This run uses the IHP SG13G2 PDK with a modified .lib file. The gates' delay, capacitance and power values were changed, so the results differ from those of the original IHP SG13G2. The other PDK files (.lef, .gds, wire RC) are unchanged.

## config.mk

```make
export PLATFORM = ihp-sg13g2
export DESIGN_NAME = arb2_burst_xfer
export DESIGN_NICKNAME = d
export VERILOG_FILES = /design/src/rtl/arb2_burst_xfer_pkg.sv /design/src/rtl/arb2_burst_fifo.sv /design/src/rtl/arb2_burst_xfer.sv
export SDC_FILE = /design/constraint.sdc
export NUM_CORES = 1
export LEC_CHECK = 0
export ABC_AREA = 0
export BUFFER_PORTS_ARGS = -buffer_cell sg13g2_buf_2
export CELL_PAD_IN_SITES_DETAIL_PLACEMENT = 0
export CELL_PAD_IN_SITES_GLOBAL_PLACEMENT = 2
export CORE_MARGIN = 20
export CORE_UTILIZATION = 44
export DETAILED_ROUTE_END_ITERATION = 7
export LIB_FILES = /design/modified/sg13g2_stdcell_typ_1p20V_25C.lib
export PLACE_DENSITY_LB_ADDON = 0.05
export REMOVE_ABC_BUFFERS = 1
export SLEW_MARGIN = 40
export SYNTH_ARGS = -nofsm -noshare
export SYNTH_HDL_FRONTEND = slang
export SYNTH_SLANG_ARGS = --single-unit
```

## constraint.sdc

```tcl
create_clock -name clk -period 1.5 [get_ports clk]
set_input_delay 0.15 -clock clk [delete_from_list [all_inputs] [get_ports clk]]
set_output_delay 0.15 -clock clk [all_outputs]
set_load 0.05 [all_outputs]
```

## src/rtl/arb2_burst_xfer_pkg.sv

```systemverilog
// Shared types and constants for the arb2 burst transfer stage.
package arb2_burst_xfer_pkg;

    // Channel ownership state.
    typedef enum logic [1:0] {
        IDLE = 2'd0,
        OWN1 = 2'd1,
        OWN2 = 2'd2
    } state_t;

    // Encoding of out_src.
    localparam logic SRC_P1 = 1'b0;
    localparam logic SRC_P2 = 1'b1;

    // Width of the per-ownership beat counter. It holds 0..max_burst-1.
    function automatic int cnt_width(input int max_burst);
        return (max_burst > 2) ? $clog2(max_burst) : 1;
    endfunction

endpackage

```

## src/rtl/arb2_burst_fifo.sv

```systemverilog
// Small synchronous FIFO with a combinational head. A full FIFO refuses a
// push even when it pops in the same cycle, which keeps o_full purely
// registered-state based.
module arb2_burst_fifo #(
    parameter int WIDTH = 9,
    parameter int DEPTH = 4
) (
    input  logic             clk,
    input  logic             rst,
    input  logic             i_push,
    input  logic [WIDTH-1:0] i_data,
    input  logic             i_pop,
    output logic [WIDTH-1:0] o_head,
    output logic             o_full,
    output logic             o_empty
);

    localparam int AW = $clog2(DEPTH);

    // One extra pointer bit distinguishes full from empty.
    logic [AW:0]      r_wptr;
    logic [AW:0]      r_rptr;
    logic [WIDTH-1:0] r_mem [DEPTH];
    logic             w_do_push;
    logic             w_do_pop;

    assign o_empty   = (r_wptr == r_rptr);
    assign o_full    = (r_wptr[AW] != r_rptr[AW]) && (r_wptr[AW-1:0] == r_rptr[AW-1:0]);
    assign w_do_push = i_push & ~o_full;
    assign w_do_pop  = i_pop & ~o_empty;
    assign o_head    = r_mem[r_rptr[AW-1:0]];

    // Pointer update; reset flushes the FIFO by equalising the pointers.
    // NOTE: sequential state uses non-blocking assignments so every flop
    // samples pre-edge values regardless of statement order.
    always_ff @(posedge clk or posedge rst) begin
        if (rst) begin
            r_wptr <= '0;
            r_rptr <= '0;
        end else begin
            if (w_do_push) r_wptr <= r_wptr + (AW+1)'(1);
            if (w_do_pop)  r_rptr <= r_rptr + (AW+1)'(1);
        end
    end

    // Storage write.
    // NOTE: the array has no reset; entries are only read after being
    // written, so clearing them would cost flops for no behavioural gain.
    always_ff @(posedge clk) begin
        if (w_do_push) r_mem[r_wptr[AW-1:0]] <= i_data;
    end

endmodule

```

## src/rtl/arb2_burst_xfer.sv

```systemverilog
// Transfer stage around a two-requester arbiter: buffers beats per port and
// locks the shared output channel to the granted port until its burst ends
// (last beat or MAX_BURST beats, whichever comes first).
module arb2_burst_xfer
    import arb2_burst_xfer_pkg::*;
#(
    parameter int DATA_W    = 8,
    parameter int DEPTH     = 4,
    parameter int MAX_BURST = 16
) (
    input  logic              clk,
    input  logic              rst,
    input  logic              in1_valid,
    output logic              in1_ready,
    input  logic [DATA_W-1:0] in1_data,
    input  logic              in1_last,
    input  logic              in2_valid,
    output logic              in2_ready,
    input  logic [DATA_W-1:0] in2_data,
    input  logic              in2_last,
    output logic              req1,
    output logic              req2,
    input  logic              gnt1,
    input  logic              gnt2,
    output logic              out_valid,
    input  logic              out_ready,
    output logic [DATA_W-1:0] out_data,
    output logic              out_last,
    output logic              out_src,
    output logic              burst_err,
    output logic              busy
);

    localparam int CNT_W = cnt_width(MAX_BURST);
    localparam logic [CNT_W-1:0] CNT_LAST = CNT_W'(MAX_BURST - 1);

    state_t           r_state;
    logic [CNT_W-1:0] r_beat_cnt;
    logic             r_burst_err;

    logic             w_full1, w_empty1, w_full2, w_empty2;
    logic [DATA_W:0]  w_head1, w_head2;
    logic             w_own1, w_own2, w_idle;
    logic             w_pop, w_pop1, w_pop2;
    logic             w_out_valid;
    logic [DATA_W:0]  w_head;

    assign w_idle = (r_state == IDLE);
    assign w_own1 = (r_state == OWN1);
    assign w_own2 = (r_state == OWN2);

    arb2_burst_fifo #(.WIDTH(DATA_W + 1), .DEPTH(DEPTH)) u_fifo1 (
        .clk     (clk),
        .rst     (rst),
        .i_push  (in1_valid),
        .i_data  ({in1_last, in1_data}),
        .i_pop   (w_pop1),
        .o_head  (w_head1),
        .o_full  (w_full1),
        .o_empty (w_empty1)
    );

    arb2_burst_fifo #(.WIDTH(DATA_W + 1), .DEPTH(DEPTH)) u_fifo2 (
        .clk     (clk),
        .rst     (rst),
        .i_push  (in2_valid),
        .i_data  ({in2_last, in2_data}),
        .i_pop   (w_pop2),
        .o_head  (w_head2),
        .o_full  (w_full2),
        .o_empty (w_empty2)
    );

    assign in1_ready = ~w_full1;
    assign in2_ready = ~w_full2;

    // The non-owner is masked so the arbiter can only ever grant the owner.
    assign req1 = ~w_empty1 & (w_idle | w_own1);
    assign req2 = ~w_empty2 & (w_idle | w_own2);

    // Output channel mux: present the owner's FIFO head, zeroed when idle.
    // NOTE: every output gets a default first so no path leaves it unassigned
    // and no latch is inferred.
    always_comb begin
        w_out_valid = 1'b0;
        w_head      = '0;
        if (w_own1) begin
            w_out_valid = ~w_empty1;
            w_head      = w_head1;
        end else if (w_own2) begin
            w_out_valid = ~w_empty2;
            w_head      = w_head2;
        end
        if (!w_out_valid) w_head = '0;
    end

    assign w_pop  = w_out_valid & out_ready;
    assign w_pop1 = w_pop & w_own1;
    assign w_pop2 = w_pop & w_own2;

    assign out_valid = w_out_valid;
    assign out_data  = w_head[DATA_W-1:0];
    assign out_last  = w_head[DATA_W];
    assign out_src   = w_own2 ? SRC_P2 : SRC_P1;
    assign burst_err = r_burst_err;
    assign busy      = ~w_idle;

    // Ownership FSM with beat counting and forced-termination pulse.
    always_ff @(posedge clk or posedge rst) begin
        if (rst) begin
            r_state     <= IDLE;
            r_beat_cnt  <= '0;
            r_burst_err <= 1'b0;
        end else begin
            r_burst_err <= 1'b0;
            case (r_state)
                IDLE: begin
                    if (gnt1)      r_state <= OWN1;
                    else if (gnt2) r_state <= OWN2;
                end
                OWN1, OWN2: begin
                    if (w_pop) begin
                        if (w_head[DATA_W]) begin
                            r_state    <= IDLE;
                            r_beat_cnt <= '0;
                        end else if (r_beat_cnt == CNT_LAST) begin
                            // Remaining beats will compete again as a new burst.
                            r_state     <= IDLE;
                            r_beat_cnt  <= '0;
                            r_burst_err <= 1'b1;
                        end else begin
                            r_beat_cnt <= r_beat_cnt + CNT_W'(1);
                        end
                    end
                end
                default: begin
                    r_state    <= IDLE;
                    r_beat_cnt <= '0;
                end
            endcase
        end
    end

endmodule

```

## ihp-sg13g2_excerpts/config.mk

```make
# Some lines of ihp-sg13g2/config.mk
# A value set with ?= is a default, which the design's own settings replace.
export DONT_USE_CELLS += \
sg13g2_lgcp_1 \
sg13g2_sighold \
sg13g2_slgcp_1 \
sg13g2_dfrbp_2
export CORE_MARGIN ?= 17.5
export PLACE_DENSITY ?= 0.65
export MIN_ROUTING_LAYER    ?= Metal2
export MAX_ROUTING_LAYER    ?= Metal5
```

## ihp-sg13g2_excerpts/tech.lef

```lef
# Some lines of ihp-sg13g2/lef/sg13g2_tech.lef
LAYER Metal2
  TYPE ROUTING ;
  DIRECTION VERTICAL ;
  PITCH 0.48 ;
  WIDTH 0.20 ;
END Metal2
LAYER Metal3
  TYPE ROUTING ;
  DIRECTION HORIZONTAL ;
  PITCH 0.42 ;
  WIDTH 0.20 ;
END Metal3
LAYER Metal4
  TYPE ROUTING ;
  DIRECTION VERTICAL ;
  PITCH 0.48 ;
  WIDTH 0.20 ;
END Metal4
LAYER Metal5
  TYPE ROUTING ;
  DIRECTION HORIZONTAL ;
  PITCH 0.42 ;
  WIDTH 0.20 ;
END Metal5
# Some lines of ihp-sg13g2/lef/sg13g2_stdcell.lef
SITE CoreSite
  CLASS CORE ;
  SIZE 0.48 BY 3.78 ;
END CoreSite
```

## ihp-sg13g2_excerpts/setRC.tcl

```tcl
# Some lines of ihp-sg13g2/setRC.tcl
# Resistance in kohm and capacitance in pF, per um of wire. Final timing uses extracted values instead.
set_layer_rc -layer Metal2 -resistance 2.53519E-03 -capacitance 1.69121E-04
set_layer_rc -layer Metal3 -resistance 1.54329E-03 -capacitance 1.82832E-04
set_layer_rc -layer Metal4 -resistance 6.31424E-04 -capacitance 1.66454E-04
set_layer_rc -layer Metal5 -resistance 6.84051E-04 -capacitance 8.57431E-05
set_wire_rc -signal -resistance 2.07259E-03 -capacitance 1.73072E-04
set_wire_rc -clock -resistance 2.48603E-03 -capacitance 1.44812E-04
```

## ihp-sg13g2_excerpts/modified/cells.lib

```liberty
/* Modified .lib (not the original IHP SG13G2 values) */
/* An excerpt, not the whole library; the values are the modified ones that the flow read. It holds,
   for a selection of cell families, the type with the most total area after synthesis of the first
   run. Some cells of the worst setup path after layout of the first run are included. Delay tables
   are given for some arcs of that path, cut to the rows and columns near its slews and loads. Of an
   arc's conditions, only those that set its delay on the path are kept. Further tables are
   examples, with their first few index points only. Other cells, attributes and tables are omitted.
   */
/* /design/modified/sg13g2_stdcell_typ_1p20V_25C.lib (modified) */
library (sg13g2_stdcell_typ_1p20V_25C) {
  delay_model : table_lookup;
  capacitive_load_unit (1,pf);
  leakage_power_unit : "1pW";
  time_unit : "1ns";
  voltage_unit : "1V";
  input_threshold_pct_fall : 50;
  input_threshold_pct_rise : 50;
  nom_voltage : 1.2;
  output_threshold_pct_fall : 50;
  output_threshold_pct_rise : 50;
  slew_lower_threshold_pct_fall : 20;
  slew_lower_threshold_pct_rise : 20;
  slew_upper_threshold_pct_fall : 80;
  slew_upper_threshold_pct_rise : 80;
  power_lut_template (POWER_7x7ds1) {
    variable_1 : input_transition_time;
    variable_2 : total_output_net_capacitance;
  }
  lu_table_template (TIMING_DELAY_7x7ds1) {
    variable_1 : input_net_transition;
    variable_2 : total_output_net_capacitance;
  }
  power_lut_template (passive_POWER_7x1ds1) {
    variable_1 : input_transition_time;
  }
  cell (sg13g2_a22oi_1) {
    area : 10.8486;
    cell_leakage_power : 194.411;
    pin (Y) {
      direction : "output";
      function : "!((A1*A2)+(B1*B2))";
      max_capacitance : 0.3;
      timing () {
        related_pin : "A2";
        timing_sense : negative_unate;
        timing_type : combinational;
        when : "(A1 * B1)";
        cell_rise (TIMING_DELAY_7x7ds1) {
          index_1 ("0.0186, 0.0966, 0.174");
          index_2 ("0.001, 0.0234, 0.039");
          values ( \
            "0.0466575, 0.146049, 0.214048", \
            "0.0694923, 0.171723, 0.240142", \
            "0.083787, 0.193274, 0.262201" \
          );
        }
      }
    }
    pin (A1) {
      direction : "input";
      capacitance : 0.00294843;
    }
    pin (A2) {
      direction : "input";
      capacitance : 0.00294091;
    }
    pin (B1) {
      direction : "input";
      capacitance : 0.00288598;
    }
    pin (B2) {
      direction : "input";
      capacitance : 0.00286462;
    }
  }
  cell (sg13g2_and2_1) {
    area : 9.072;
    cell_leakage_power : 122.473;
    pin (X) {
      direction : "output";
      function : "(A*B)";
      max_capacitance : 0.3;
      timing () {
        related_pin : "A";
        timing_sense : positive_unate;
        timing_type : combinational;
        cell_rise (TIMING_DELAY_7x7ds1) {
          index_1 ("0.0186, 0.0966, 0.174");
          index_2 ("0.001, 0.0234");
          values ( \
            "0.053701, 0.109416", \
            "0.0797746, 0.136278", \
            "0.0968849, 0.154058" \
          );
        }
      }
    }
    pin (A) {
      direction : "input";
      capacitance : 0.00233916;
    }
    pin (B) {
      direction : "input";
      capacitance : 0.00233323;
    }
  }
  cell (sg13g2_buf_2) {
    area : 9.072;
    cell_leakage_power : 328.596;
    pin (X) {
      direction : "output";
      function : "A";
      max_capacitance : 0.6;
      timing () {
        related_pin : "A";
        timing_sense : positive_unate;
        timing_type : combinational;
        cell_fall (TIMING_DELAY_7x7ds1) {
          index_1 ("0.0186, 0.0966");
          index_2 ("0.0468, 0.078, 0.1296");
          values ( \
            "0.102957, 0.132473, 0.180755", \
            "0.134525, 0.164112, 0.212365" \
          );
        }
      }
    }
    pin (A) {
      direction : "input";
      capacitance : 0.00288119;
    }
  }
  cell (sg13g2_dfrbpq_1) {
    area : 48.9888;
    cell_leakage_power : 888.298;
    pin (Q) {
      direction : "output";
      function : "IQ";
      max_capacitance : 0.3;
    }
    pin (CLK) {
      direction : "input";
      capacitance : 0.00227114;
      internal_power () {
        rise_power (passive_POWER_7x1ds1) {
          index_1 ("0.0186, 0.0966, 0.174");
          values ( \
            "0.0143608, 0.0138587, 0.013893" \
          );
        }
      }
    }
    pin (D) {
      direction : "input";
      capacitance : 0.00116409;
    }
    pin (RESET_B) {
      direction : "input";
      capacitance : 0.00417106;
    }
    ff (IQ,IQN) {
      clear : "RESET_B'";
      clocked_on : "CLK";
      next_state : "D";
    }
  }
  cell (sg13g2_dfrbpq_2) {
    area : 50.8032;
    pin (Q) {
      direction : "output";
      function : "IQ";
      max_capacitance : 0.6;
      timing () {
        related_pin : "CLK";
        timing_sense : non_unate;
        timing_type : rising_edge;
        cell_rise (TIMING_DELAY_7x7ds1) {
          index_1 ("0.0186, 0.0966");
          index_2 ("0.001, 0.0468, 0.078");
          values ( \
            "0.219397, 0.313411, 0.370473", \
            "0.268587, 0.362588, 0.419607" \
          );
        }
      }
    }
    pin (CLK) {
      direction : "input";
      capacitance : 0.00227883;
    }
    pin (D) {
      direction : "input";
      capacitance : 0.00116709;
    }
    pin (RESET_B) {
      direction : "input";
      capacitance : 0.00420719;
    }
    ff (IQ,IQN) {
      clear : "RESET_B'";
      clocked_on : "CLK";
      next_state : "D";
    }
  }
  cell (sg13g2_inv_1) {
    area : 5.4432;
    cell_leakage_power : 81.2741;
    pin (Y) {
      direction : "output";
      function : "!(A)";
      max_capacitance : 0.3;
      timing () {
        related_pin : "A";
        timing_sense : negative_unate;
        timing_type : combinational;
        cell_rise (TIMING_DELAY_7x7ds1) {
          index_1 ("0.0186, 0.0966");
          index_2 ("0.001, 0.0234");
          values ( \
            "0.0172743, 0.0713134", \
            "0.0334601, 0.106998" \
          );
        }
      }
    }
    pin (A) {
      direction : "input";
      capacitance : 0.00335492;
    }
  }
  cell (sg13g2_mux2_1) {
    area : 18.144;
    cell_leakage_power : 315.314;
    pin (X) {
      direction : "output";
      function : "(!S*A0)+(S*A1)";
      max_capacitance : 0.3;
      internal_power () {
        related_pin : "S";
        rise_power (POWER_7x7ds1) {
          index_1 ("0.0186, 0.0966");
          index_2 ("0.001, 0.0234");
          values ( \
            "0.0110737, 0.011538", \
            "0.0109622, 0.011403" \
          );
        }
      }
    }
    pin (A0) {
      direction : "input";
      capacitance : 0.00286397;
    }
    pin (A1) {
      direction : "input";
      capacitance : 0.00297115;
    }
    pin (S) {
      direction : "input";
      capacitance : 0.00520182;
    }
  }
  cell (sg13g2_mux4_1) {
    area : 38.1024;
    pin (X) {
      direction : "output";
      function : "(A0*(!S0*!S1))+(A1*(S0*!S1))+(A2*(!S0*S1))+(A3*(S0*S1))";
      max_capacitance : 0.3;
      timing () {
        related_pin : "S0";
        timing_sense : negative_unate;
        timing_type : combinational;
        when : "(A2 * !A3 * S1)";
        cell_fall (TIMING_DELAY_7x7ds1) {
          index_1 ("0.0186, 0.0966, 0.174");
          index_2 ("0.001, 0.0234");
          values ( \
            "0.241595, 0.341966", \
            "0.290691, 0.390886", \
            "0.322009, 0.422096" \
          );
        }
      }
    }
    pin (A0) {
      direction : "input";
      capacitance : 0.00286587;
    }
    pin (A1) {
      direction : "input";
      capacitance : 0.00284253;
    }
    pin (A2) {
      direction : "input";
      capacitance : 0.00286448;
    }
    pin (A3) {
      direction : "input";
      capacitance : 0.00292809;
    }
    pin (S0) {
      direction : "input";
      capacitance : 0.00849624;
    }
    pin (S1) {
      direction : "input";
      capacitance : 0.00516859;
    }
  }
  cell (sg13g2_nand4_1) {
    area : 10.8864;
    cell_leakage_power : 97.0661;
    pin (Y) {
      direction : "output";
      function : "!(A*B*C*D)";
      max_capacitance : 0.3;
      timing () {
        related_pin : "A";
        timing_sense : negative_unate;
        timing_type : combinational;
        cell_rise (TIMING_DELAY_7x7ds1) {
          index_1 ("0.0186, 0.0966");
          index_2 ("0.001, 0.0234, 0.039");
          values ( \
            "0.0302524, 0.100735, 0.148728", \
            "0.0583031, 0.148738, 0.198179" \
          );
        }
      }
    }
    pin (A) {
      direction : "input";
      capacitance : 0.00295716;
    }
    pin (B) {
      direction : "input";
      capacitance : 0.00310065;
    }
    pin (C) {
      direction : "input";
      capacitance : 0.00311994;
    }
    pin (D) {
      direction : "input";
      capacitance : 0.00308932;
    }
  }
  cell (sg13g2_nor2_1) {
    area : 7.2576;
    cell_leakage_power : 135.165;
    pin (Y) {
      direction : "output";
      function : "!(A+B)";
      max_capacitance : 0.3;
      timing () {
        related_pin : "B";
        timing_sense : negative_unate;
        timing_type : combinational;
        cell_fall (TIMING_DELAY_7x7ds1) {
          index_1 ("0.0186, 0.0966, 0.174");
          index_2 ("0.001, 0.0234");
          values ( \
            "0.0190867, 0.0641543", \
            "0.037581, 0.104209", \
            "0.0474529, 0.134117" \
          );
        }
      }
    }
    pin (A) {
      direction : "input";
      capacitance : 0.003588;
    }
    pin (B) {
      direction : "input";
      capacitance : 0.00344449;
    }
  }
  cell (sg13g2_o21ai_1) {
    area : 9.072;
    cell_leakage_power : 236.817;
    pin (Y) {
      direction : "output";
      function : "!((A1+A2)*B1)";
      max_capacitance : 0.3;
      timing () {
        related_pin : "A1";
        timing_sense : negative_unate;
        timing_type : combinational;
        cell_rise (TIMING_DELAY_7x7ds1) {
          index_1 ("0.0186, 0.0966");
          index_2 ("0.001, 0.0234, 0.039");
          values ( \
            "0.0768677, 0.257171, 0.380632", \
            "0.109651, 0.294437, 0.418223" \
          );
        }
      }
    }
    pin (A1) {
      direction : "input";
      capacitance : 0.00367499;
    }
    pin (A2) {
      direction : "input";
      capacitance : 0.00364125;
    }
    pin (B1) {
      direction : "input";
      capacitance : 0.0034985;
    }
  }
  cell (sg13g2_or3_1) {
    area : 12.7008;
    cell_leakage_power : 227.996;
    pin (X) {
      direction : "output";
      function : "(A+B+C)";
      max_capacitance : 0.3;
      timing () {
        related_pin : "A";
        timing_sense : positive_unate;
        timing_type : combinational;
        cell_rise (TIMING_DELAY_7x7ds1) {
          index_1 ("0.0186, 0.0966, 0.174");
          index_2 ("0.001, 0.0234");
          values ( \
            "0.0509996, 0.104436", \
            "0.0832992, 0.137047", \
            "0.105259, 0.159869" \
          );
        }
      }
    }
    pin (A) {
      direction : "input";
      capacitance : 0.00199756;
    }
    pin (B) {
      direction : "input";
      capacitance : 0.00194628;
    }
    pin (C) {
      direction : "input";
      capacitance : 0.00185037;
    }
  }
  cell (sg13g2_tiehi) {
    area : 7.2576;
    cell_leakage_power : 96.3897;
    pin (L_HI) {
      direction : "output";
      function : "1";
    }
  }
  cell (sg13g2_xnor2_1) {
    area : 14.5152;
    cell_leakage_power : 296.046;
    pin (Y) {
      direction : "output";
      function : "!(A^B)";
      max_capacitance : 0.3;
      timing () {
        related_pin : "A";
        timing_sense : non_unate;
        timing_type : combinational;
        cell_rise (TIMING_DELAY_7x7ds1) {
          index_1 ("0.0186, 0.0966, 0.174");
          index_2 ("0.001, 0.0234");
          values ( \
            "0.0473246, 0.162181", \
            "0.0712859, 0.190167", \
            "0.0861711, 0.214339" \
          );
        }
      }
      internal_power () {
        related_pin : "B";
        rise_power (POWER_7x7ds1) {
          index_1 ("0.0186, 0.0966, 0.174");
          index_2 ("0.001, 0.0234");
          values ( \
            "0.00739783, 0.00736709", \
            "0.00708425, 0.00723086", \
            "0.00708944, 0.00724383" \
          );
        }
      }
    }
    pin (A) {
      direction : "input";
      capacitance : 0.00477852;
    }
    pin (B) {
      direction : "input";
      capacitance : 0.00432506;
    }
  }
}
```

The following results are with the modified .lib, not the original.
Yosys cells after proc, flatten, opt, wreduce, memory -nomap -nowiden. Memory sizes are Yosys's and may differ from the RTL's. Index checks and enable logic that the tools add are counted.

Register bits: 19. Memories kept: 2. Input bits: 25. Word-level logic and storage cells: 72. Output and inout bits: 17. Bits in writable memories: 72.

Bitwise operators: 16. Reduce and logical (&&, ||, !) cells: 6. Add/subtract/negate cells: 5. Eq/ne operators: 12. Muxes and demuxes: 24.

Memories: u_fifo1.r_mem (depth 4, width 9, read ports 1, clocked after Yosys merged registers in 0, wr ports 1, RTL line arb2_burst_fifo.sv:23) `logic [WIDTH-1:0] r_mem [DEPTH];`; u_fifo2.r_mem (depth 4, width 9, read ports 1, clocked after Yosys merged registers in 0, wr ports 1, RTL line arb2_burst_fifo.sv:23).

Operators with widths (count): $mux W9 (3); $add A3 B1 Y3 const B (4); $mux W4 (3); $mux W1 (11); $mux W2 (5); $and A1 B1 Y1 (9); $pmux W4 S2 (1); $eq A3 B3 Y1 (2); $ne A3 B3 Y1 const B (2); $not A1 Y1 (5); $add A4 B1 Y4 const B (1); $eq A2 B2 Y1 (2); $eq A4 B4 Y1 const B (1); $pmux W2 S2 (1); $reduce_and A3 Y1 (1); $eq A2 B1 Y1 const B (1); $eq A2 B2 Y1 const B (1); $logic_and A1 B1 Y1 (2); $logic_not A2 Y1 (1); $ne A1 B1 Y1 (2); $ne A2 B2 Y1 const B (1); $or A1 B1 Y1 (2); $reduce_and A2 Y1 (1); $reduce_or A2 Y1 (1).

Logic depth before layout (Yosys ltp). Gate-level depths: netlist of the first run.

Depth in word-level cells: 8. Gate-level depth with buffers: 9. Depth with buffers taken out: 6.

Cells and area by module. Synthesis of the first run repeated with hierarchy kept, for this count alone.

Cell total of the unflattened synthesis: 335. Area total of the unflattened synthesis: 8035.6 µm².

By module, submodules not included: arb2_burst_fifo (instances 2, area each 3470.9 µm², sequential area each 2057.5 µm², cells an instance 125); arb2_burst_xfer (instances 1, area each 1093.7 µm², sequential area each 342.9 µm², cells an instance 85).

Least setup slack after synthesis of the first run. OpenSTA, ideal clock, no wires.

Kind: register to register. Start: register u_fifo1.r_wptr[0]. End: memory u_fifo1.r_mem[0][0]. Data required time: 1.337 ns. Setup slack: 0.148 ns. Stages on the path, launching flop included: 8. Setup time: 0.163 ns. Arrival time: 1.189 ns. Clock period less this slack: 1.352 ns. Path buffers: 2. Cell sequence: dfrbpq_1 xnor2_1 nand3b_1 buf_1 nand2_1 nor3_1 buf_2 mux2_1.

Word-level cells in the longest chain between the ends: 6.

Ends and longest elaborated chain: from (decl) (RTL line arb2_burst_fifo.sv:21) `logic [AW:0] r_wptr;`; from (signal assigned) (RTL line arb2_burst_fifo.sv:41) `if (w_do_push) r_wptr <= r_wptr + (AW+1)'(1);`; $eq A2 B2 Y1 (RTL line arb2_burst_fifo.sv:28) `assign o_full = (r_wptr[AW] != r_rptr[AW]) && (r_wptr[AW-1:0] == r_rptr[AW-1:0]);`; $logic_and A1 B1 Y1 (RTL line arb2_burst_fifo.sv:28); $not A1 Y1; net in1_ready (RTL line arb2_burst_xfer.sv:14) `output logic in1_ready,`; $and A1 B1 Y1 (RTL line arb2_burst_fifo.sv:29) `assign w_do_push = i_push & ~o_full;`; $mux W1 (RTL line arb2_burst_fifo.sv:50) `if (w_do_push) r_mem[r_wptr[AW-1:0]] <= i_data;`; $mux W1 (not written as such) (RTL line arb2_burst_fifo.sv:50); to (decl) (RTL line arb2_burst_fifo.sv:23).

The timed path passes the listed nets, and every way through them passes these cells.

Final worst setup path of the first run.
Start: register u_fifo2.r_rptr[0]. End: output out_data[1].

Word-level cells in the longest chain between the ends: 5. Elaborated cells on any way between the ends: 8. Classes of those cells: eq/ne: 1; mux: 5; bitwise: 1; memory: 1.

Ends and longest elaborated chain: from (decl) (RTL line arb2_burst_fifo.sv:22) `logic [AW:0] r_rptr;`; from (signal assigned) (RTL line arb2_burst_fifo.sv:42) `if (w_do_pop) r_rptr <= r_rptr + (AW+1)'(1);`; parallel branches: the longest is 4 deep, another holds $mem_v2 Z4 W9; $mux W9 (*) (RTL line arb2_burst_xfer.sv:94) `if (!w_out_valid) w_head = '0;`; to (decl) (RTL line arb2_burst_xfer.sv:27) `output logic [DATA_W-1:0] out_data,`.

Mark *: on every way between the ends.

The excerpt's cells in the synthesized netlist of the first run.
Cells by type: dfrbpq_1 (count 91, area 4458.0 µm²); mux2_1 (count 74, area 1342.7 µm²); mux4_1 (count 18, area 685.8 µm²); xnor2_1 (count 15, area 217.7 µm²); buf_2 (count 13, area 117.9 µm²); nor2_1 (count 16, area 116.1 µm²); a22oi_1 (count 9, area 97.6 µm²); inv_1 (count 14, area 76.2 µm²); nand4_1 (count 6, area 65.3 µm²); and2_1 (count 7, area 63.5 µm²); or3_1 (count 3, area 38.1 µm²); o21ai_1 (count 4, area 36.3 µm²); tiehi (count 1, area 7.3 µm²); other types (15) (count 56, area 560.6 µm²); all cells (count 327, area 7883.2 µm²).

Slew, load and delay along the final worst setup path of the first run. With extracted wires. A load is pins plus wire; the timer also models wire resistance, so a delay can differ from the table's value at that load.

Kind: register to output. Clock arrival at the launching flip-flop: 0.2831 ns.

Arc by arc: dfrbpq_2 (pins CLK->Q, edge in and out rise->rise, wire delay to the input 0.0000 ns, input slew 0.0285 ns, load capacitance 0.0275 pF, arc delay 0.2799 ns); buf_8 (pins A->X, edge in and out rise->rise, wire delay to the input 0.0003 ns, input slew 0.0878 ns, load capacitance 0.1064 pF, arc delay 0.1084 ns); buf_2 (pins A->X, edge in and out rise->rise, wire delay to the input 0.0001 ns, input slew 0.0557 ns, load capacitance 0.0216 pF, arc delay 0.0887 ns); mux4_1 (pins S0->X, edge in and out rise->fall, wire delay to the input 0.0002 ns, input slew 0.0458 ns, load capacitance 0.0043 pF, arc delay 0.2737 ns); a22oi_1 (pins A2->Y, edge in and out fall->rise, wire delay to the input 0.0000 ns, input slew 0.0516 ns, load capacitance 0.0054 pF, arc delay 0.0763 ns); nor2_1 (pins B->Y, edge in and out rise->fall, wire delay to the input 0.0001 ns, input slew 0.0668 ns, load capacitance 0.0043 pF, arc delay 0.0390 ns); buf_2 (pins A->X, edge in and out fall->fall, wire delay to the input 0.0000 ns, input slew 0.0261 ns, load capacitance 0.0547 pF, arc delay 0.1125 ns).

Arrival time: 1.2638 ns. Data required time: 1.3500 ns. Setup slack: 0.0862 ns.

The following results are with the modified .lib, not the original.
==> run metrics, run 1 <==
cell area after synthesis=7880 um^2; DP HPWL=9640 um; slowest stage cell on the critical path=dfrbpq_2; Metal3 Resource Use GR=0.101; CP peak stage delay=0.28 ns; run status=complete, but fails checks; Overflow after GRT=0; clock buffer depth=2; Worst EP arrival=1.26 ns; violated checks=max-fanout violations; Main synth FF type=dfrbpq_1; Fin. Hold Viols=0; Rel. slew slack=0.867; IO Pins=42; detailed-route wire length=12800 um; initial antenna violation count=0; Hold-fix buffers, CTS=0; worst skew pair latency=0.28 ns; Syn-to-layout area delta=19.8%; die area=30200 um^2; Inst Count DP=448; Finished Cell Area=9450 um^2; drt pass-1 iters=4; grt Metal4 use=0; share of layout cells above drive strength 1=0.181; drt via density=5.62; Syn Area/Cell=24.1 um^2; H-tree levels=4; Worst-path clk slew=0.03 ns; number of remaining DRC errors=0; Rows=34; Worst path most repeated cell=buf_2; max-slew violation count=0; GRT Util Overall=0.0598; Pwr Density=1310 nW/um^2; CTS Sinks=91; Inserted Clock Buffers=17; gp weighted congestion=0.532; Max Clock Skew=0.00290 ns; Max Fanout on Critical Path=8; synthesized instance count=327; first-pass GRT wire length=20100 um; top post-synthesis cells by area=dfrbpq_1 (57%), mux2_1 (17%), mux4_1 (8.7%); Core Region=17100 um^2; n_diodes=0; element type at the critical path start=flip-flop; crit path time final=1.41 ns; Via Count=2671; flops & latches, synth=91; Yosys top cell area share=0.566; Critical Path, Cell by Cell=buf_8 -> buf_2 -> mux4_1 -> a22oi_1 -> nor2_1 -> buf_2; leading area contributor after synthesis=dfrbpq_1; Metal2 Use GR=0.142; Most Crowded Layer GR=Metal2; Area after DPL=8850 um^2; WS Path Type=flip-flop to output port; Yosys warnings=1; CTS tree=done; Period Utilization, post-route=0.943; Critical Path Sink Type=output port; DRT antenna net count=0; Max-cap violations=0; width of the die=174 um; pin count of the biggest net entering global routing=17; max-fanout violation count=1; wire per inst=27.0 um; Worst Hold Slack=0.0396 ns; Die Y=174 um; Yosys cell types=28; TAP cells=0; Hold Path Class=primary input to flip-flop; initial drt markers=78; root buf cell=buf_4; Max Freq=707 MHz; Initial Util=0.460; Critical Path RT=1.35 ns; Max VDD drop=17.0 mV; setup violators final=0; Least-Margin Pin Slew=0.332 ns; register area share after synthesis=0.566; LEAKAGE=895 nW; port bufs=41; Finished Layout Cells=475; number of global-route vias before repair=3018; nets=497
[flip-flops by register name, indices dropped and copies added, names as in the netlist]
register and cells:
u_fifo1.r_mem 36, u_fifo1.r_wptr 3, r_state 2, u_fifo2.r_rptr 3, u_fifo1.r_rptr 3, burst_err 1
u_fifo2.r_wptr 3, u_fifo2.r_mem 36, r_beat_cnt 4
[per-layer routing]
layer	vias to the layer above	routed length, um
Metal5	-	0
Metal4	0	103
Metal3	11	6020
Metal2	1173	6700
Metal1	1487	-
[critical path: cells and delay by family (launching register included)]
| family | cells | cell delay (ns) |
|---|---|---|
| DFF | 1 | 0.28 |
| AOI/OAI and AO/OA | 1 | 0.08 |
| buffers and inverters | 3 | 0.31 |
| muxes | 1 | 0.27 |
| and+or+nand+nor | 1 | 0.04 |
[placed cells by master, fill, tap and decap left out, drive strengths merged, types with 8 or more instances in the layout]
cell	synthesis	final
inv	14	14
mux2	74	74
xnor2	15	15
buf	23	100
tiehi	1	72
dfrbpq	91	91
nand2	8	8
nor2	16	16
a22oi	9	9
mux4	18	18
[cell families after synthesis]
| group | Yosys count | synth area share |
|---|---|---|
| xor gates and xnor gates | 18 | 0.0331 |
| and+or+nand+nor | 62 | 0.0713 |
| buffers and inverters | 37 | 0.0359 |
| other | 1 | 0.000921 |
| DFF | 91 | 0.566 |
| muxes | 92 | 0.257 |
| AOI/OAI and AO/OA | 26 | 0.0359 |
[power breakdown]
part / internal, W / switching [W]
registers: 0.00646 / 0.000449
clock network: 0.000754 / 0.000580
logic: 0.00235 / 0.00181
total: 0.00957 / 0.00284
[Yosys cell counts, drive strengths merged, types with 6 or more instances]
master and instances:
a22oi 9, mux4 18, a21oi 7, dfrbpq 91, nand4 6, inv 14, and2 7, xnor2 15
buf 23, mux2 74, nand2 8, nor2 16
[area by class of cell]
cell class / instances / area, um^2
Tie cell: 72 / 523
Inverter: 14 / 78.0
Multi-Input combinational cell: 198 / 3160
Sequential cell: 91 / 4470
Fill cell: 897 / 7700
Clock buffer: 22 / 428
Timing Repair Buffer: 78 / 786
[final timing paths]
| path | to | cells after the start | start | slack, ns |
|---|---|---|---|---|
| max in group asynchronous | u_fifo1.r_rptr[1] | 3 | rst | 1.07 |
| hold / removal | burst_err | 2 | out_ready | 0.04 |
| setup reg to reg | u_fifo2.r_mem[1][6] | 6 | u_fifo2.r_wptr[1] | 0.12 |
| min in group asynchronous | r_beat_cnt[2] | 2 | rst | 0.19 |
| hold reg to reg | u_fifo1.r_rptr[2] | 1 | u_fifo1.r_rptr[2] | 0.34 |
| setup / recovery | out_data[1] | 6 | u_fifo2.r_rptr[0] | 0.09 |
[what timing repair did]
| item | 4_1_cts | 5_1_grt |
|---|---|---|
| gates resized for setup | 11 | 22 |
| endpoints found under the setup margin | 10 | 34 |
| pin swaps | 1 | 6 |
| setup buffers | 2 | 3 |
[per-stage QoR]
stage,setup TNS (ns),utilization,power (W),setup slack (ns)
2_1_floorplan,-51.26,-,0.00993,-0.734
3_3_place_gp,0,0.516,0.0109,0.0538
3_5_place_dp,0,0.516,0.0109,0.0440
4_1_cts,0,0.544,0.0124,0.00555
5_1_grt,-0.000580,0.551,0.0130,-0.000580
6_report,0,0.551,0.0124,0.0862
Power figures use the tool's default switching activity.
==> inputs of run 2 (changes only) <==
- RECOVER_POWER: default -> 100
The following results are with the modified .lib, not the original.
==> run 2 against run 1 <==
Net effect: the run still ends with max-fanout violations unresolved; count of clock-buffer cells in the layout is the same; highest routed layer unchanged; non-clock buffer count did not move; largest cell class unchanged; sequential power is essentially flat; via count unchanged; die area did not move; global-route usage unchanged; fmax is essentially flat; cell count is the same; total power is essentially flat.
==> run metrics, run 2 (synthesis results as in run 1) <==
Via Count=2671 (unchanged); LEAKAGE=895 nW (about the same); most frequent cells in the layout=dfrbpq_1 (85), mux2_1 (74), tiehi (72); Finished Layout Cells=475 (unchanged); first-pass GRT wire length=20100 um (unchanged); nets=497 (unchanged); Max Freq=707 MHz (about the same); Max VDD drop=17.1 mV (about the same); Core Region=17100 um^2 (unchanged); most common cell after layout, fill and taps aside=dfrbpq_1; Worst-path clk slew=0.03 ns (about the same); Critical Path RT=1.35 ns (about the same); drt via density=5.62 (unchanged); worst skew pair latency=0.28 ns (about the same); max-slew violation count=0 (unchanged); WL Metal2=6700 um (about the same); Critical Path Sink Type=output port; CTS tree=done; crit path time final=1.41 ns (+0.0000668 ns); Max Fanout on Critical Path=8 (unchanged); drt pass-1 iters=4 (unchanged); Fin. Hold Viols=0 (unchanged); Hold Path Class=primary input to flip-flop; initial drt markers=78 (unchanged); Metal3 wire length=6020 um (about the same); DRT antenna net count=0 (unchanged); setup violators final=0 (unchanged); share of layout cells above drive strength 1=0.179 (-0.00211); number of remaining DRC errors=0 (unchanged); Max-cap violations=0 (unchanged); CTS Sinks=91 (unchanged); detailed-route wire length=12800 um (unchanged); IO Pins=42 (unchanged); Pwr Density=1310 nW/um^2 (about the same); Inst Count DP=448 (unchanged); R2R Path Start=u_fifo2.r_wptr[1]; root buf cell=buf_4; clock buffer depth=2 (unchanged); violated checks=max-fanout violations; die area=30200 um^2 (unchanged); power consumption=0.0124 W (about the same); number of global-route vias before repair=3018 (unchanged); pin count of the biggest net entering global routing=17 (unchanged); H-tree levels=4 (unchanged); CP startpoint=u_fifo2.r_rptr[0]; gp weighted congestion=0.532 (unchanged); wire per inst=27.0 um (unchanged); port bufs=41 (unchanged); Metal4 WL post-DR=103 um (unchanged); Syn-to-layout area delta=19.8% (about the same); Overflow after GRT=0 (unchanged); Rel. slew slack=0.867 (unchanged); initial antenna violation count=0 (unchanged); Die Y=174 um (unchanged); Initial Util=0.460 (unchanged); DP HPWL=9640 um (unchanged); element type at the critical path start=flip-flop; GRT Util Overall=0.0598 (unchanged); width of the die=174 um (unchanged); run status=complete, but fails checks; Period Utilization, post-route=0.943 (about the same); Rows=34 (unchanged); hold_sp=out_ready; max-fanout violation count=1 (unchanged); Max Clock Skew=0.00290 ns (+0.000000140 ns); Least-Margin Pin Slew=0.332 ns (unchanged); Finished Core Util=0.551 (about the same); WS Path Type=flip-flop to output port; n_diodes=0 (unchanged); TAP cells=0 (unchanged); Worst EP arrival=1.26 ns (about the same); Inserted Clock Buffers=17 (unchanged)
## run 2: changes by cell type in the layout (fill, tap and decap cells not counted)
cell,change
buf_1,+1
buf_2,-1
## run 2: through the flow
step / cell area (um^2) / hold slack (ns) / TNS (ns) / setup slack, ns
5_1_grt: 9450 / 0.0177 / -0.000580 / -0.000580
6_report: 9450 / 0.0395 / 0 / 0.0861
3_5_place_dp: 8850 / 0.325 / 0 / 0.0440
2_1_floorplan: 8190 / 0.243 / -51.26 / -0.734
4_1_cts: 9330 / 0.0232 / 0 / 0.00555
3_3_place_gp: 8850 / 0.328 / 0 / 0.0538
## run 2: layout make-up
cell class | count | area [um^2]
multi-input combinational | 198 | 3160
fill | 898 | 7700
clock buffer | 22 | 428
inverter | 14 | 78.0
timing repair buffer | 78 | 784
sequential | 91 | 4470
tie | 72 | 523
## run 2: routing by layer
metal	up-vias	share of wire	GRT usage
Metal1	1487	-	-
Metal2	1173	0.52	0.142
Metal3	11	0.47	0.101
Metal4	0	0.0080	0
Metal5	-	0	0
## run 2: final timing paths
path | end | slack (ns) | cells after the start
worst min-delay path | burst_err | 0.04 | 2
max in group asynchronous | u_fifo1.r_rptr[1] | 1.07 | 3
worst max register to register | u_fifo2.r_mem[1][6] | 0.12 | 6
worst min register to register | u_fifo1.r_rptr[2] | 0.34 | 1
min in group asynchronous | r_beat_cnt[2] | 0.19 | 2
worst max-delay path | out_data[1] | 0.09 | 6
## run 2: repair_timing
item | CTS | global route
hold buffers | 0 | 0
gates resized for setup | 11 | 22
setup endpoints to repair | 10 | 34
setup buffers | 2 | 3
pin swaps | 1 | 6
## run 2: power breakdown
group	internal, W	switching (W)
Clock	0.000754	0.000580
Sequential	0.00646	0.000449
Combinational	0.00235	0.00181
Total	0.00957	0.00284
## run 2: worst max-delay path, cell delays in order, from the launching register on
cell and delay (ns):
dfrbpq_2 0.28, buf_8 0.11, buf_2 0.09, mux4_1 0.27, a22oi_1 0.08, nor2_1 0.04, buf_2 0.11
==> inputs of run 3 (changes only) <==
- CORE_UTILIZATION: 44 -> 45
- CTS_BUF_LIST: default -> sg13g2_buf_4 sg13g2_buf_8
The following results are with the modified .lib, not the original.
==> run 3 against run 2 <==
Net effect: the flow still finishes with violations (max-fanout violations); worst hold slack gained 0.0046 ns; count of clock-buffer cells in the layout down 5; register-to-register slack got worse by 0.02 ns; via count up 2.2%; worst setup slack got worse by 0.0029 ns; cell count increased by 2.3%; global-route usage rose by 0.28 points; clock power about the same; wire length is 0.48% higher; critical path depth did not move; utilization rose by 0.99 points; combinational power increased by 2%; critical endpoint is now out_data[0].
==> run metrics, run 3 (synthesis results as in run 1) <==
Sequential cell area=4470 um^2 (about the same); H-tree levels=4 (unchanged); die area=29700 um^2 (-1.7%); share of layout cells above drive strength 1=0.156 (-0.0226); Fin. Hold Viols=0 (unchanged); Syn-to-layout area delta=20.6%; Max-cap violations=0 (unchanged); GRT Util Overall=0.0627 (+0.00282); LEAKAGE=867 nW (-3.1%); number of remaining DRC errors=0 (unchanged); Setup TNS Final=0 ns (unchanged); worst skew pair latency=0.28 ns (about the same); Crit path depth=6 (unchanged); detailed-route wire length=12900 um (+0.48%); Max Clock Skew=0.00310 ns (+0.000198 ns); max-fanout violation count=1 (unchanged); nets=508 (+2.2%); clock buffer depth=2 (unchanged); FILL cells=898 (unchanged); worst path bufs/invs=3 (unchanged); Critical Path RT=1.35 ns (about the same); Worst-path clk slew=0.03 ns (about the same); Via Count=2730 (+2.2%); footprint of the multi-input gates=3150 um^2 (-0.40%); most common cell after layout, fill and taps aside=dfrbpq_1; Critical Path Sink Type=output port; slowest stage cell on the critical path=mux4_1; Pwr Density=1310 nW/um^2 (-0.29%); crit path time final=1.42 ns (+0.00289 ns); DRT antenna net count=0 (unchanged); initial drt markers=86 (+10%); cells on worst reg2reg path=10 (+4); most frequent cells in the layout=dfrbpq_1 (87), mux2_1 (74), tiehi (72); max-slew violation count=0 (unchanged); CTS Sinks=91 (unchanged); Crit path max-delay family=multiplexers; Least-Margin Pin Slew=0.342 ns (+0.00909 ns); initial antenna violation count=0 (unchanged); n_diodes=0 (unchanged); Max Fanout on Critical Path=8 (unchanged); Rows=34 (unchanged); Initial Util=0.465 (+0.00501); worst setup path endpoint=out_data[0]; Period Utilization, post-route=0.944 (+0.00193); run status=complete, but fails checks; Core Region=17000 um^2 (-1.1%); TAP cells=0 (unchanged); FF-to-FF End=r_state[1]; first-pass GRT wire length=20300 um (+1.3%); unrepaired setup endpoints after global routing=true; Max Freq=706 MHz (-0.20%); port bufs=41 (unchanged); Rel. slew slack=0.864 (-0.00362); setup violators final=0 (unchanged); WS Path Type=flip-flop to output port; Hold Path Class=primary input to flip-flop; Inserted Clock Buffers=17 (unchanged); Critical Path, Cell by Cell=buf_4 -> buf_8 -> mux4_1 -> a22oi_1 -> nor2_2 -> buf_4; drt via density=5.62 (-0.10%); Metal4 WL post-DR=28 um (-73%); CP startpoint=u_fifo2.r_rptr[0]; violated checks=max-fanout violations; CP peak stage delay=0.30 ns (+0.02 ns); IO Pins=42 (unchanged); Die Y=172 um (-0.86%); gp weighted congestion=0.481 (-9.7%); root buf cell=buf_4; WL Metal2=6840 um (+2.2%); Max VDD drop=9.04 mV (-47%); width of the die=172 um (-0.86%); wire per inst=26.5 um (-1.8%); Worst EP arrival=1.27 ns (about the same); pin count of the biggest net entering global routing=17 (unchanged); Overflow after GRT=0 (unchanged); Worst path most repeated cell=buf_4; DP HPWL=10000 um (+3.8%); drt pass-1 iters=4 (unchanged); R2R Path Start=u_fifo2.r_rptr[2]; CTS tree=done; power consumption=0.0125 W (+0.40%); number of global-route vias before repair=3037 (+0.63%); r2r setup slk=0.10 ns (-0.02 ns); Metal3 wire length=6010 um (about the same); element type at the critical path start=flip-flop
[run 3: worst reg2reg max path: stages (launching register included)]
cell      delay, ns
dfrbpq_1       0.25
xor2_1         0.12
nand3b_1       0.12
buf_1          0.07
buf_1          0.05
buf_1          0.05
buf_1          0.09
a221oi_1       0.07
buf_1          0.08
a221oi_1       0.12
mux2_1         0.23
[run 3: metrics by stage]
| step | hold WS, ns | instance area [um^2] | util | instances | worst slack [ns] |
|---|---|---|---|---|---|
| floorplan | 0.243 | 8190 | - | 375 | -0.734 |
| global placement | 0.328 | 8890 | 0.524 | 452 | 0.112 |
| detailed placement | 0.330 | 8890 | 0.524 | 452 | 0.101 |
| CTS | 0.0244 | 9410 | 0.555 | 481 | 0.000170 |
| global route | 0.0276 | 9510 | 0.561 | 486 | -0.00496 |
| finish | 0.0440 | 9510 | 0.561 | 486 | 0.0833 |
[run 3: area by class of cell]
class,instances,area share
inverters,14,0.00801
tie cells,72,0.0549
clock buffers,17,0.0412
clock inverters,5,0.00286
repair buffers,89,0.0921
flip-flops and latches,91,0.469
multi-input cells,198,0.331
[run 3: repair_timing]
action	4_1_cts	5_1_grt
pin swaps	2	8
setup buffers	7	5
hold buffers	0	0
setup endpoints to repair	9	21
gates resized for setup	11	17
cloned	0	0
hold endpoints to repair	0	0
[run 3: power by group]
part	switching, W	internal [W]	total (W)
logic	0.00186	0.00240	0.00426
registers	0.000445	0.00645	0.00690
clock network	0.000573	0.000731	0.00130
[run 3: metal layers]
metal / vias to the layer above / GRT usage / part of all wire
Metal1: 1510 / - / -
Metal2: 1210 / 0.149 / 0.53
Metal3: 10 / 0.106 / 0.47
Metal4: 0 / 0 / 0.0022
Metal5: - / 0 / 0
[run 3: how the worst min path moves through the flow]
| stage | start | endpoint | depth (start not counted) |
|---|---|---|---|
| 2_1_floorplan | out_ready | burst_err | 1 |
| 3_3_place_gp | out_ready | burst_err | 2 |
| 3_5_place_dp | out_ready | burst_err | 2 |
| 4_1_cts | out_ready | burst_err | 2 |
| 5_1_grt | out_ready | burst_err | 2 |
| 6_report | out_ready | burst_err | 2 |
